<file path="src/rtl/dmem_arbiter.sv">
// dmem_arbiter: shares the single data-memory port between the core load/store
// path (port A) and a DMA/debug requester (port B). Each accepted request becomes
// one BUSY cycle with a memory strobe, then one RESP cycle with a done pulse.
// Illegal accesses (misaligned or beyond the last word) are rejected without a strobe.
// Optional macro DMEM_ARB_FIXED_PRIO_EN: port A always wins ties, no round-robin state.
module dmem_arbiter #(
    parameter int unsigned MEM_BYTES = 65536
) (
    input  logic        clk,
    input  logic        rst_n,
    input  logic        a_req,
    input  logic        a_we,
    input  logic [31:0] a_addr,
    input  logic [31:0] a_wdata,
    output logic        a_gnt,
    output logic        a_done,
    output logic        a_err,
    output logic [31:0] a_rdata,
    input  logic        b_req,
    input  logic        b_we,
    input  logic [31:0] b_addr,
    input  logic [31:0] b_wdata,
    output logic        b_gnt,
    output logic        b_done,
    output logic        b_err,
    output logic [31:0] b_rdata,
    output logic        mem_we,
    output logic        mem_re,
    output logic [31:0] mem_addr,
    output logic [31:0] mem_wdata,
    input  logic [31:0] mem_rdata
);
    typedef enum logic [1:0] {IDLE = 2'd0, BUSY = 2'd1, RESP = 2'd2} state_t;

    localparam logic [31:0] LAST_WORD = 32'(MEM_BYTES - 4);

    state_t      state_q, state_d;
    logic        win_q, win_d;       // 1 = port B owns the current access
    logic        we_q, we_d;
    logic        err_q, err_d;
    logic [31:0] addr_q, addr_d;
    logic [31:0] wdata_q, wdata_d;
    logic [31:0] a_rdata_q, a_rdata_d;
    logic [31:0] b_rdata_q, b_rdata_d;

    logic        any_req;
    logic        sel_b;
    logic        sel_we;
    logic [31:0] sel_addr;
    logic [31:0] sel_wdata;
    logic [31:0] rd_capture;
    logic        busy_ok;

    assign any_req = a_req | b_req;

`ifdef DMEM_ARB_FIXED_PRIO_EN
    // Fixed priority: B only wins when A is not asking.
    always_comb sel_b = b_req & ~a_req;
`else
    logic last_q, last_d;            // 1 = B was granted last; resets to B so A wins the first tie

    // Round-robin: on a tie the port that was not granted last wins.
    always_comb sel_b = b_req & (~a_req | ~last_q);

    // Remember the most recent winner at each acceptance.
    always_comb last_d = (state_q == IDLE && any_req) ? sel_b : last_q;

    // Round-robin history register.
    always_ff @(posedge clk or negedge rst_n) begin
        if (!rst_n) last_q <= 1'b1;
        else        last_q <= last_d;
    end
`endif

    // Mux the winning port's request fields.
    always_comb begin
        sel_we    = sel_b ? b_we    : a_we;
        sel_addr  = sel_b ? b_addr  : a_addr;
        sel_wdata = sel_b ? b_wdata : a_wdata;
    end

    // Grants are only offered in IDLE; the inputs are latched on the same edge.
    assign a_gnt = (state_q == IDLE) && a_req && !sel_b;
    assign b_gnt = (state_q == IDLE) && sel_b;

    // Rejected accesses return zero instead of whatever the memory drives.
    assign rd_capture = err_q ? 32'h0 : mem_rdata;

    // Sequencer next-state: accept in IDLE, strobe in BUSY, respond in RESP.
    always_comb begin
        state_d   = state_q;
        win_d     = win_q;
        we_d      = we_q;
        err_d     = err_q;
        addr_d    = addr_q;
        wdata_d   = wdata_q;
        a_rdata_d = a_rdata_q;
        b_rdata_d = b_rdata_q;
        unique case (state_q)
            IDLE: begin
                if (any_req) begin
                    state_d = BUSY;
                    win_d   = sel_b;
                    we_d    = sel_we;
                    addr_d  = sel_addr;
                    wdata_d = sel_wdata;
                    err_d   = (sel_addr[1:0] != 2'b00) || (sel_addr > LAST_WORD);
                end
            end
            BUSY: begin
                state_d = RESP;
                // Good writes leave rdata alone; reads and rejects update it.
                if (err_q || !we_q) begin
                    if (win_q) b_rdata_d = rd_capture;
                    else       a_rdata_d = rd_capture;
                end
            end
            RESP:    state_d = IDLE;
            default: state_d = IDLE;
        endcase
    end

    // Sequencer state and access registers.
    always_ff @(posedge clk or negedge rst_n) begin
        if (!rst_n) begin
            state_q   <= IDLE;
            win_q     <= 1'b0;
            we_q      <= 1'b0;
            err_q     <= 1'b0;
            addr_q    <= 32'h0;
            wdata_q   <= 32'h0;
            a_rdata_q <= 32'h0;
            b_rdata_q <= 32'h0;
        end else begin
            state_q   <= state_d;
            win_q     <= win_d;
            we_q      <= we_d;
            err_q     <= err_d;
            addr_q    <= addr_d;
            wdata_q   <= wdata_d;
            a_rdata_q <= a_rdata_d;
            b_rdata_q <= b_rdata_d;
        end
    end

    // Memory strobes come straight from the state flop so reset kills them at once.
    assign busy_ok   = (state_q == BUSY) && !err_q;
    assign mem_we    = busy_ok && we_q;
    assign mem_re    = busy_ok && !we_q;
    assign mem_addr  = busy_ok ? addr_q : 32'h0;
    assign mem_wdata = (busy_ok && we_q) ? wdata_q : 32'h0;

    assign a_done  = (state_q == RESP) && !win_q;
    assign b_done  = (state_q == RESP) && win_q;
    assign a_err   = a_done && err_q;
    assign b_err   = b_done && err_q;
    assign a_rdata = a_rdata_q;
    assign b_rdata = b_rdata_q;

endmodule

</file>
<file path="config.mk">
export PLATFORM = asap7
export DESIGN_NAME = dmem_arbiter
export DESIGN_NICKNAME = d
export VERILOG_FILES = /design/src/rtl/dmem_arbiter.sv
export SDC_FILE = /design/constraint.sdc
export NUM_CORES = 1
export LEC_CHECK = 0
export BUFFER_PORTS_ARGS = -buffer_cell BUFx2_ASAP7_75t_R
export CAP_MARGIN = 20
export CELL_PAD_IN_SITES_DETAIL_PLACEMENT = 1
export CELL_PAD_IN_SITES_GLOBAL_PLACEMENT = 1
export CORE_ASPECT_RATIO = 0.7
export CORE_MARGIN = 3
export CORE_UTILIZATION = 36
export CORNER = TC
export DETAILED_ROUTE_END_ITERATION = 10
export PLACE_DENSITY = 0.84
export SYNTH_ARGS = -nofsm -noshare
export SYNTH_HDL_FRONTEND = slang
export SYNTH_SLANG_ARGS = --single-unit
</file>
<file path="constraint.sdc">
# times in ps, capacitances in fF
create_clock -name clk -period 220 [get_ports clk]
set_input_delay 22 -clock clk [delete_from_list [all_inputs] [get_ports clk]]
set_output_delay 22 -clock clk [all_outputs]
set_load 5 [all_outputs]
</file>
Yosys cells after proc, flatten, opt, wreduce, memory -nomap -nowiden
Cells that the tools add are included.
- bitwise operators: 6
- reductions and logical operators: 22
- $lt $le $gt $ge: 1
- equal/unequal tests: 3
- multiplexer cells: 8
- operator list (operator ; count):
    two-way mux 32 bit ; 5
    > comparator 32 x 16 -> 1 bit, second input constant ; 1
    logical AND 1 bit ; 11
    AND reduction 3 bit ; 2
    logical NOT 1 bit ; 4
    case mux 2 bit (2 select lines) ; 1
    NOT 1 bit ; 3
    == test 2 x 1 -> 1 bit, second input constant ; 1
    == test 2 bit, second input constant ; 1
    logical NOT 2 bit ; 1
    logical OR 1 bit ; 2
    two-way mux 2 bit ; 1
    inequality test 2 bit, second input constant ; 1
    bitwise OR 1 bit ; 2
    AND reduction 2 bit ; 1
    nonzero test 2 bit ; 1
    bitwise AND 1 bit ; 1
    two-way mux 1 bit ; 1
- output and inout bits: 136
- register bits after elaboration: 134
- word-level logic and storage cells: 49
- input port bits: 166

Logic depth before layout (Yosys ltp)
Gate-level depths: netlist of the first run.
- depth after elaboration: 6
- depth in mapped cells: 7
- depth with buffers taken out: 5

Least setup slack after synthesis of the first run
OpenSTA, ideal clock, no wires.
- kind: flip-flop to output port
- from: reg err_q
- to: out mem_wdata[10]
- data arrival time: 235.6 ps
- required time: 198.0 ps
- buffers on the path: 3
- setup slack: -37.6 ps
- stages on the path, launching flop included: 8
- path through: DFFASRHQNx1 INVx2 OR3x1 BUFx3 OR2x2 BUFx6f BUFx12f NOR2x2
- cells in the longest elaborated chain, start to end: 4
- RTL lines (what ; RTL line ; text):
    from (decl) ; 40 ; logic err_q, err_d;
    from (signal assigned) ; 138 ; err_q <= err_d;
    logical NOT 1 bit ; 147 ; assign busy_ok = (state_q == BUSY) && !err_q;
    logical AND 1 bit ; 147 ;
    logical AND 1 bit ; 151 ; assign mem_wdata = (busy_ok && we_q) ? wdata_q : 32'h0;
    two-way mux 32 bit ; 151 ;
    to (decl) ; 30 ; output logic [31:0] mem_wdata,
Every way passes these cells.

Worst setup path after layout of the first run
- from: reg state_q[1]
- to: out mem_wdata[8]
- cells in the longest elaborated chain, start to end: 4
- RTL lines (what ; RTL line ; text):
    from (decl) ; 37 ; state_t state_q, state_d;
    from (signal assigned) ; 135 ; state_q <= state_d;
    == test 2 x 1 -> 1 bit ; 147 ;
    logical AND 1 bit ; 147 ;
    logical AND 1 bit ; 151 ;
    two-way mux 32 bit ; 151 ;
Every way passes these cells.

==> impl_summary.log, run 1 <==
[metrics] critical path's top delay family: simple AND/OR/NAND/NOR gates
[metrics] Cell Area, Synth: 109 sq um
[metrics] vias: 12800
[metrics] fraction of synthesized cell area taken by the top area cell type: 0.465
[metrics] register area: 50.8 sq um
[metrics] outcome: finished, violations left
[metrics] number of ports placed on the die boundary: 302
[metrics] endpoint kind of the worst setup timing path: output pin
[metrics] final setup fails: 213
[metrics] cell count after placement: 1316
[metrics] total number of yosys warnings: 1
[metrics] remaining global-route overflow: 0
[metrics] DIE AREA: 552 sq um
[metrics] final worst-path setup slack: -117 ps
[metrics] standby leakage power: 0.233 uW
[metrics] slowest cell on the critical path: DFFASRHQNx1_ASAP7_75t_R
[metrics] row count: 53
[metrics] launch point of the worst hold path: a_addr[1]
[metrics] area of the multi-input gates: 54.3 sq um
[metrics] Detailed Route Iter0 Violations: 223
[metrics] crit-path cells: INVx1 > OR3x1 > OR2x6 > BUFx12f > NOR2x2 > BUFx6f
[metrics] Worst Reg2Reg Path Length in Cells: 9
[metrics] Wirelength per Cell: 3.59 um
[metrics] max-slew violation count: 0
[metrics] setup slack on the worst flop-to-flop path: -69 ps
[metrics] highest achievable clock rate: 2970 MHz
[metrics] class of the tightest hold or removal check: in2reg
[metrics] FFs w/ async S/R, synth: 1.00
[metrics] Post-route DRC: 0
[metrics] biggest cell delay along the critical path: 61 ps
[metrics] Yosys reg bits: 134
[metrics] reg-to-reg endpoint: addr_q[0]
[metrics] skew final: 5.16 ps
[metrics] clock root buffer: BUFx4_ASAP7_75t_R
[metrics] vias per std cell: 6.90
[metrics] worst supply voltage drop on vdd: 7.98 mV
[metrics] Period minus WS final: 337 ps
[metrics] fraction of the yosys area taken by sequential cells: 0.465
[metrics] net total in the final layout: 1896
[metrics] cell depth of the worst setup path: 6
[metrics] worst hold path depth: 5
[metrics] required arrival time at the worst endpoint: 198 ps
[metrics] violated checks: negative setup slack
[metrics] first-pass GRT wire length: 8.28 mm
[metrics] end point of the most critical hold path: addr_q[1]
[metrics] final hold violation count: 0
[metrics] number of filler instances in the final layout: 2339
[metrics] worst path buffer plus inverter count: 3
[metrics] launching element of the worst setup path: state_q[1]
[metrics] CTS tree: done
[metrics] overall global routing resource usage: 0.125
[metrics] chip width: 26.8 um
[metrics] most frequently used flop master after synthesis: DFFASRHQNx1_ASAP7_75t_R
[metrics] total number of clock tree sinks: 134
[metrics] effective utilization at floorplan: 0.367
[metrics] count of input and output buffers: 301
[metrics] placer's final routability congestion estimate: 0.566
[metrics] half-perimeter wire length after placement: 2.97 mm
[metrics] critical path class: reg2out
[metrics] largest cells by area after synthesis: DFFASRHQNx1_ASAP7_75t_R 47%, NOR2x1_ASAP7_75t_R 7.9%, OA211x2_ASAP7_75t_R 6.9%, AOI21x1_ASAP7_75t_R 6.7%, INVx1_ASAP7_75t_R 5.3%
[metrics] mean instance size in the synthesized netlist: 0.139 sq um
[metrics] number of diodes added for antenna fixing: 0
[metrics] maximum level of the CTS H-tree: 4
[metrics] data arrival time of the worst path: 315 ps
[metrics] number of buffers between clock root and the deepest sink: 2
[metrics] synthesis-to-finish area growth: 91.9%
[metrics] critical register-to-register path startpoint: state_q[0]
[metrics] die height: 20.6 um
[metrics] library cell occupying the most area in the post-synthesis netlist: DFFASRHQNx1_ASAP7_75t_R
[metrics] total power per unit cell area: 18300 nW/um^2
[metrics] RSZ-0062 raised after global routing: true
[metrics] TritonCTS buffer count: 17
[metrics] CORE AREA: 298 sq um
[metrics] clock latency of the later-clocked register in the worst-skew pair: 86 ps
[metrics] vias in the first global route: 11900
[metrics] count of different cell masters after synthesis: 28
[metrics] share of post-route cells with drive strength above 1: 0.670
[metrics] worst-case headroom to the max-slew limit: 0.512
[metrics] total length of routed wires: 6.63 mm
[metrics] number of standard cells in the final layout excluding fillers: 1849
[metrics] transition time at the pin with the least slew margin: 156 ps
[metrics] maximum number of pins on one net before global-route repair: 35
[metrics] final period utilization: 1.53
[metrics] Worst setup SP type: flip-flop
[metrics] cell count after synthesis: 785
[metrics] leading cell type by number of instances after synthesis: DFFASRHQNx1_ASAP7_75t_R
[metrics] max-capacitance violation count: 0
[metrics] worst-path fanout max: 8
[metrics] cell types with the highest counts after synthesis: 134 x DFFASRHQNx1_ASAP7_75t_R, 133 x INVx1_ASAP7_75t_R, 99 x NOR2x1_ASAP7_75t_R, 66 x NAND2x1_ASAP7_75t_R, 65 x OA211x2_ASAP7_75t_R
[metrics] Post-DRT Antenna Nets: 0
[metrics] first-pass iteration count of the detailed router: 4
[metrics] clock slew seen by the registers of the worst setup and hold paths: 15 ps
[metrics] fin util: 0.704
-- worst max path at each step --
stage,to,slack [ps]
finish,mem_wdata[8],-117
global route,mem_wdata[8],-128
CTS,mem_wdata[25],-110
detailed placement,mem_addr[28],-36
global placement,mem_addr[28],-34
floorplan,mem_wdata[10],-38
-- area by class of cell --
cell class | instances | area share
clock buffer | 22 | 0.0199
clock inverter | 10 | 0.00404
inverter | 138 | 0.0295
multi-input combinational | 459 | 0.259
sequential | 134 | 0.242
tap | 106 | 0.0148
tie | 134 | 0.0280
timing repair buffer | 846 | 0.402
-- report_power, final --
part	internal [uW]	switching [uW]	leakage (uW)
Clock	407	336	0.00709
Combinational	1030	922	0.204
Sequential	866	266	0.0219
-- layout by cell type, fill, tap and decap left out, types with 5 or more instances in the layout --
cell	instances
DFFASRHQNx1_ASAP7_75t_R	134
INVx1_ASAP7_75t_R	131
AND2x4_ASAP7_75t_R	5
BUFx16f_ASAP7_75t_R	7
INVx2_ASAP7_75t_R	5
NAND2x2_ASAP7_75t_R	20
NOR2x2_ASAP7_75t_R	126
OA211x2_ASAP7_75t_R	65
OR3x1_ASAP7_75t_R	5
AO21x1_ASAP7_75t_R	51
AO21x2_ASAP7_75t_R	19
AOI21x1_ASAP7_75t_R	63
AND2x2_ASAP7_75t_R	34
BUFx12f_ASAP7_75t_R	45
TIEHIx1_ASAP7_75t_R	134
BUFx3_ASAP7_75t_R	182
BUFx6f_ASAP7_75t_R	113
BUFx10_ASAP7_75t_R	17
OR4x1_ASAP7_75t_R	5
INVx3_ASAP7_75t_R	8
BUFx2_ASAP7_75t_R	489
NAND2x1_ASAP7_75t_R	46
-- routing by layer --
metal  GRT usage  vias to the layer above  routed length [um]
M1             -                     4231                   -
M2         0.213                     7067                1830
M3         0.282                     1145                3530
M4        0.0538                      311                 736
M5        0.0564                        2                 525
M6             0                        2                   0
M7             0                        -                   7
-- stage by stage --
stage | power (uW) | setup slack [ps] | hold slack (ps) | setup TNS (ps) | instance area [sq um]
final | 3830 | -117 | 5.25 | -14359 | 210
after global placement | 2170 | -33.6 | 43.0 | -4571 | 145
after detailed placement | 2190 | -35.8 | 43.6 | -5258 | 145
after floorplan | 2040 | -37.6 | -4.67 | -4828 | 122
after CTS | 3600 | -110 | -23.1 | -12449 | 201
after global routing | 3890 | -128 | 0.647 | -16077 | 210
-- kinds of logic (layout without fill, tap and decap cells) --
group | Yosys count | count (layout) | synth area share
buffers and inverters | 192 | 1016 | 0.108
DFF | 134 | 134 | 0.465
other | 1 | 134 | 0.000401
AOI/OAI and AO/OA | 207 | 207 | 0.208
and+or+nand+nor | 251 | 252 | 0.218
-- state kept, by name, indices dropped and copies added (netlist names) --
register  cells
err_q         1
last_q        1
we_q          1
a_rdata      32
addr_q       32
wdata_q      32
b_rdata      32
win_q         1
state_q       2
-- repair_timing --
action,CTS,global route
pin swaps,52,37
hold endpoints to repair,182,14
gates resized for setup,387,118
hold buffers,298,25
cloned,43,3
setup buffers,91,51
endpoints found under the setup margin,267,268
-- worst register-to-register path, delay by kind of cell (launching register included) --
family | cells | stage delay, ps
AO/OA/AOI/OAI | 3 | 67
AND/OR/NAND/NOR | 1 | 23
flip-flops | 1 | 62
buffers and inverters | 5 | 114
No activity file was read; power rests on OpenSTA's default activity.
==> run 2: changes to the inputs <==
- CAP_MARGIN: 20 -> default
- CORE_UTILIZATION: 36 -> 43
- PLACE_DENSITY: 0.84 -> 0.93
- clock period: 220 -> 435 ps (I/O delays scaled with it)
==> run 2 against run 1 <==
  * The run now ends clean
  * Clock power fell by 47%
  * Die area down 12%
  * Worst hold slack lost 1.1 ps
  * Critical path type unchanged
  * Largest cell class is now sequential cells
==> impl_summary.log, run 2 (synthesized netlist as in run 1, its figures left out) <==
[metrics] outcome: completed
[metrics] clock latency of the later-clocked register in the worst-skew pair: 84 ps (-2 ps)
[metrics] chip width: 25.0 um (-6.6%)
[metrics] Post-route DRC: 0 (unchanged)
[metrics] highest achievable clock rate: 2430 MHz
[metrics] remaining global-route overflow: 0 (unchanged)
[metrics] global routing usage on M2: 0.179 (-0.0331)
[metrics] setup TNS after final layout: 0 ps (+14359 ps)
[metrics] first-pass iteration count of the detailed router: 4 (unchanged)
[metrics] DIE AREA: 484 sq um (-12%)
[metrics] placer's final routability congestion estimate: 0.556 (-1.6%)
[metrics] clock root buffer: BUFx4_ASAP7_75t_R
[metrics] max-capacitance violation count: 0 (unchanged)
[metrics] effective utilization at floorplan: 0.443 (+0.0762)
[metrics] count of input and output buffers: 301 (unchanged)
[metrics] total length of routed wires: 4.24 mm (-36%)
[metrics] CTS tree: done
[metrics] required arrival time at the worst endpoint: 392 ps (+194 ps)
[metrics] Wirelength per Cell: 2.93 um (-18%)
[metrics] most common cell after layout, fill and taps aside: BUFx2_ASAP7_75t_R
[metrics] commonest non-fill, non-tap cells in the layout: 439 x BUFx2_ASAP7_75t_R, 134 x DFFASRHQNx1_ASAP7_75t_R, 134 x TIEHIx1_ASAP7_75t_R
[metrics] maximum level of the CTS H-tree: 4 (unchanged)
[metrics] clock slew seen by the registers of the worst setup and hold paths: 14 ps (about the same)
[metrics] vias: 9726 (-24%)
[metrics] Layout Cell Area excl Fill: 151 sq um (-28%)
[metrics] synthesis-to-finish area growth: 38.6%
[metrics] slowest cell on the critical path: DFFASRHQNx1_ASAP7_75t_R
[metrics] class of the tightest hold or removal check: in2reg
[metrics] worst supply voltage drop on vdd: 5.02 mV (-37%)
[metrics] Area after DPL: 136 sq um (-6.5%)
[metrics] final hold violation count: 0 (unchanged)
[metrics] data arrival time of the worst path: 369 ps (+54 ps)
[metrics] launch point of the worst hold path: a_addr[26]
[metrics] first-pass GRT wire length: 6.04 mm (-27%)
[metrics] Worst setup SP type: flip-flop
[metrics] crit-path cells: INVx1 > OR3x1 > OR2x4 > BUFx6f > NOR2x2 > BUFx2
[metrics] skew final: 4.70 ps (-0.458 ps)
[metrics] total number of clock tree sinks: 134 (unchanged)
[metrics] biggest cell delay along the critical path: 68 ps (+6 ps)
[metrics] worst-path fanout max: 14 (+6)
[metrics] TritonCTS buffer count: 17 (unchanged)
[metrics] RSZ-0062 raised after global routing: false
[metrics] total power per unit cell area: 9630 nW/um^2 (-47%)
[metrics] GRT busiest layer: M3
[metrics] net total in the final layout: 1502 (-21%)
[metrics] maximum number of pins on one net before global-route repair: 70 (+100%)
[metrics] number of diodes added for antenna fixing: 0 (unchanged)
[metrics] standby leakage power: 0.123 uW (-47%)
[metrics] transition time at the pin with the least slew margin: 223 ps (+67.1 ps)
[metrics] final setup fails: 0 (-100%)
[metrics] Detailed Route Iter0 Violations: 244 (+9.4%)
[metrics] M4 Track Usage GR: 0.0690 (+0.0152)
[metrics] vias per std cell: 6.73 (-2.5%)
[metrics] half-perimeter wire length after placement: 2.92 mm (-1.6%)
[metrics] M3 Usage GRT: 0.206 (-0.0752)
[metrics] vias in the first global route: 9528 (-20%)
[metrics] overall global routing resource usage: 0.104 (-0.0213)
[metrics] launching element of the worst setup path: state_q[1]
[metrics] Period minus WS final: 412 ps
[metrics] critical register-to-register path startpoint: last_q
[metrics] number of buffers between clock root and the deepest sink: 2 (unchanged)
[metrics] row count: 48 (-9.4%)
[metrics] number of ports placed on the die boundary: 302 (unchanged)
[metrics] CORE AREA: 246 sq um (-17%)
[metrics] Post-DRT Antenna Nets: 0 (unchanged)
[metrics] die height: 19.3 um (-6.0%)
[metrics] max-slew violation count: 0 (unchanged)
[metrics] endpoint kind of the worst setup timing path: output pin
[metrics] critical path class: reg2out
[metrics] share of post-route cells with drive strength above 1: 0.483 (-0.187)
[metrics] worst-case headroom to the max-slew limit: 0.302 (-0.210)
[metrics] final period utilization: 0.948
-- run 2: cell types whose count changed in the layout (fill, tap and decap cells not counted), moves of 5 or more --
cell / before / now
BUFx16f_ASAP7_75t_R: 7 / 0
BUFx2_ASAP7_75t_R: 489 / 439
AND2x2_ASAP7_75t_R: 34 / 39
NAND2x2_ASAP7_75t_R: 20 / 0
INVx3_ASAP7_75t_R: 8 / 3
NOR2x1_ASAP7_75t_R: 2 / 99
BUFx3_ASAP7_75t_R: 182 / 8
BUFx6f_ASAP7_75t_R: 113 / 7
NAND2x1_ASAP7_75t_R: 46 / 66
NOR2x2_ASAP7_75t_R: 126 / 29
BUFx12f_ASAP7_75t_R: 45 / 0
-- run 2: metrics by stage --
step	setup slack [ps]	power [uW]	hold WS, ps	instances	utilization
final	22.8	1460	4.15	1445	0.614
after global routing	7.15	1500	0.108	1445	0.614
after CTS	5.21	1440	0.0347	1429	0.609
after detailed placement	98.0	1000	60.0	1276	0.551
after global placement	104	993	59.5	1276	0.551
after floorplan	156	950	16.8	918	-
-- run 2: report_power, final --
part / switching, uW / internal (uW) / leakage, uW
Sequential: 115 / 438 / 0.0219
Combinational: 296 / 214 / 0.0932
Clock: 147 / 247 / 0.00799
Total: 559 / 899 / 0.123
-- run 2: per-layer routing --
metal  part of all wire  wire length (um)  vias up
M7                    0                 0        -
M6                    0                 0        0
M5                0.094               398        8
M4                 0.16               679      218
M3                 0.47              2010      812
M2                 0.27              1160     5246
M1                    -                 -     3442
-- run 2: worst max-delay path: cells and delay by family, from the launching register on --
family                 cells  cell delay [ps]
buffers and inverters      3               97
and+or+nand+nor            3              109
DFF                        1               68
-- run 2: layout make-up --
class	count	area, sq um
fill	1950	95.0
sequential	134	50.8
multi-input combinational	458	46.6
timing repair buffer	453	33.7
inverter	138	6.11
tie	134	5.86
clock buffer	28	5.23
tap	96	2.80
clock inverter	4	0.306
-- run 2: worst paths after layout --
check	end	slack [ps]	cells after the start
setup / recovery	mem_wdata[24]	23	6
hold / removal	addr_q[26]	4	4
setup reg to reg	wdata_q[24]	80	7
hold reg to reg	addr_q[14]	59	1
max in group asynchronous	state_q[0]	271	4
min in group asynchronous	b_rdata[24]	5	3
-- run 2: timing repair --
item | CTS | global route
hold buffers | 121 | 16
setup buffers | 0 | 0
setup endpoints to repair | 0 | 17
hold endpoints to repair | 159 | 25
gates resized for setup | 0 | 1
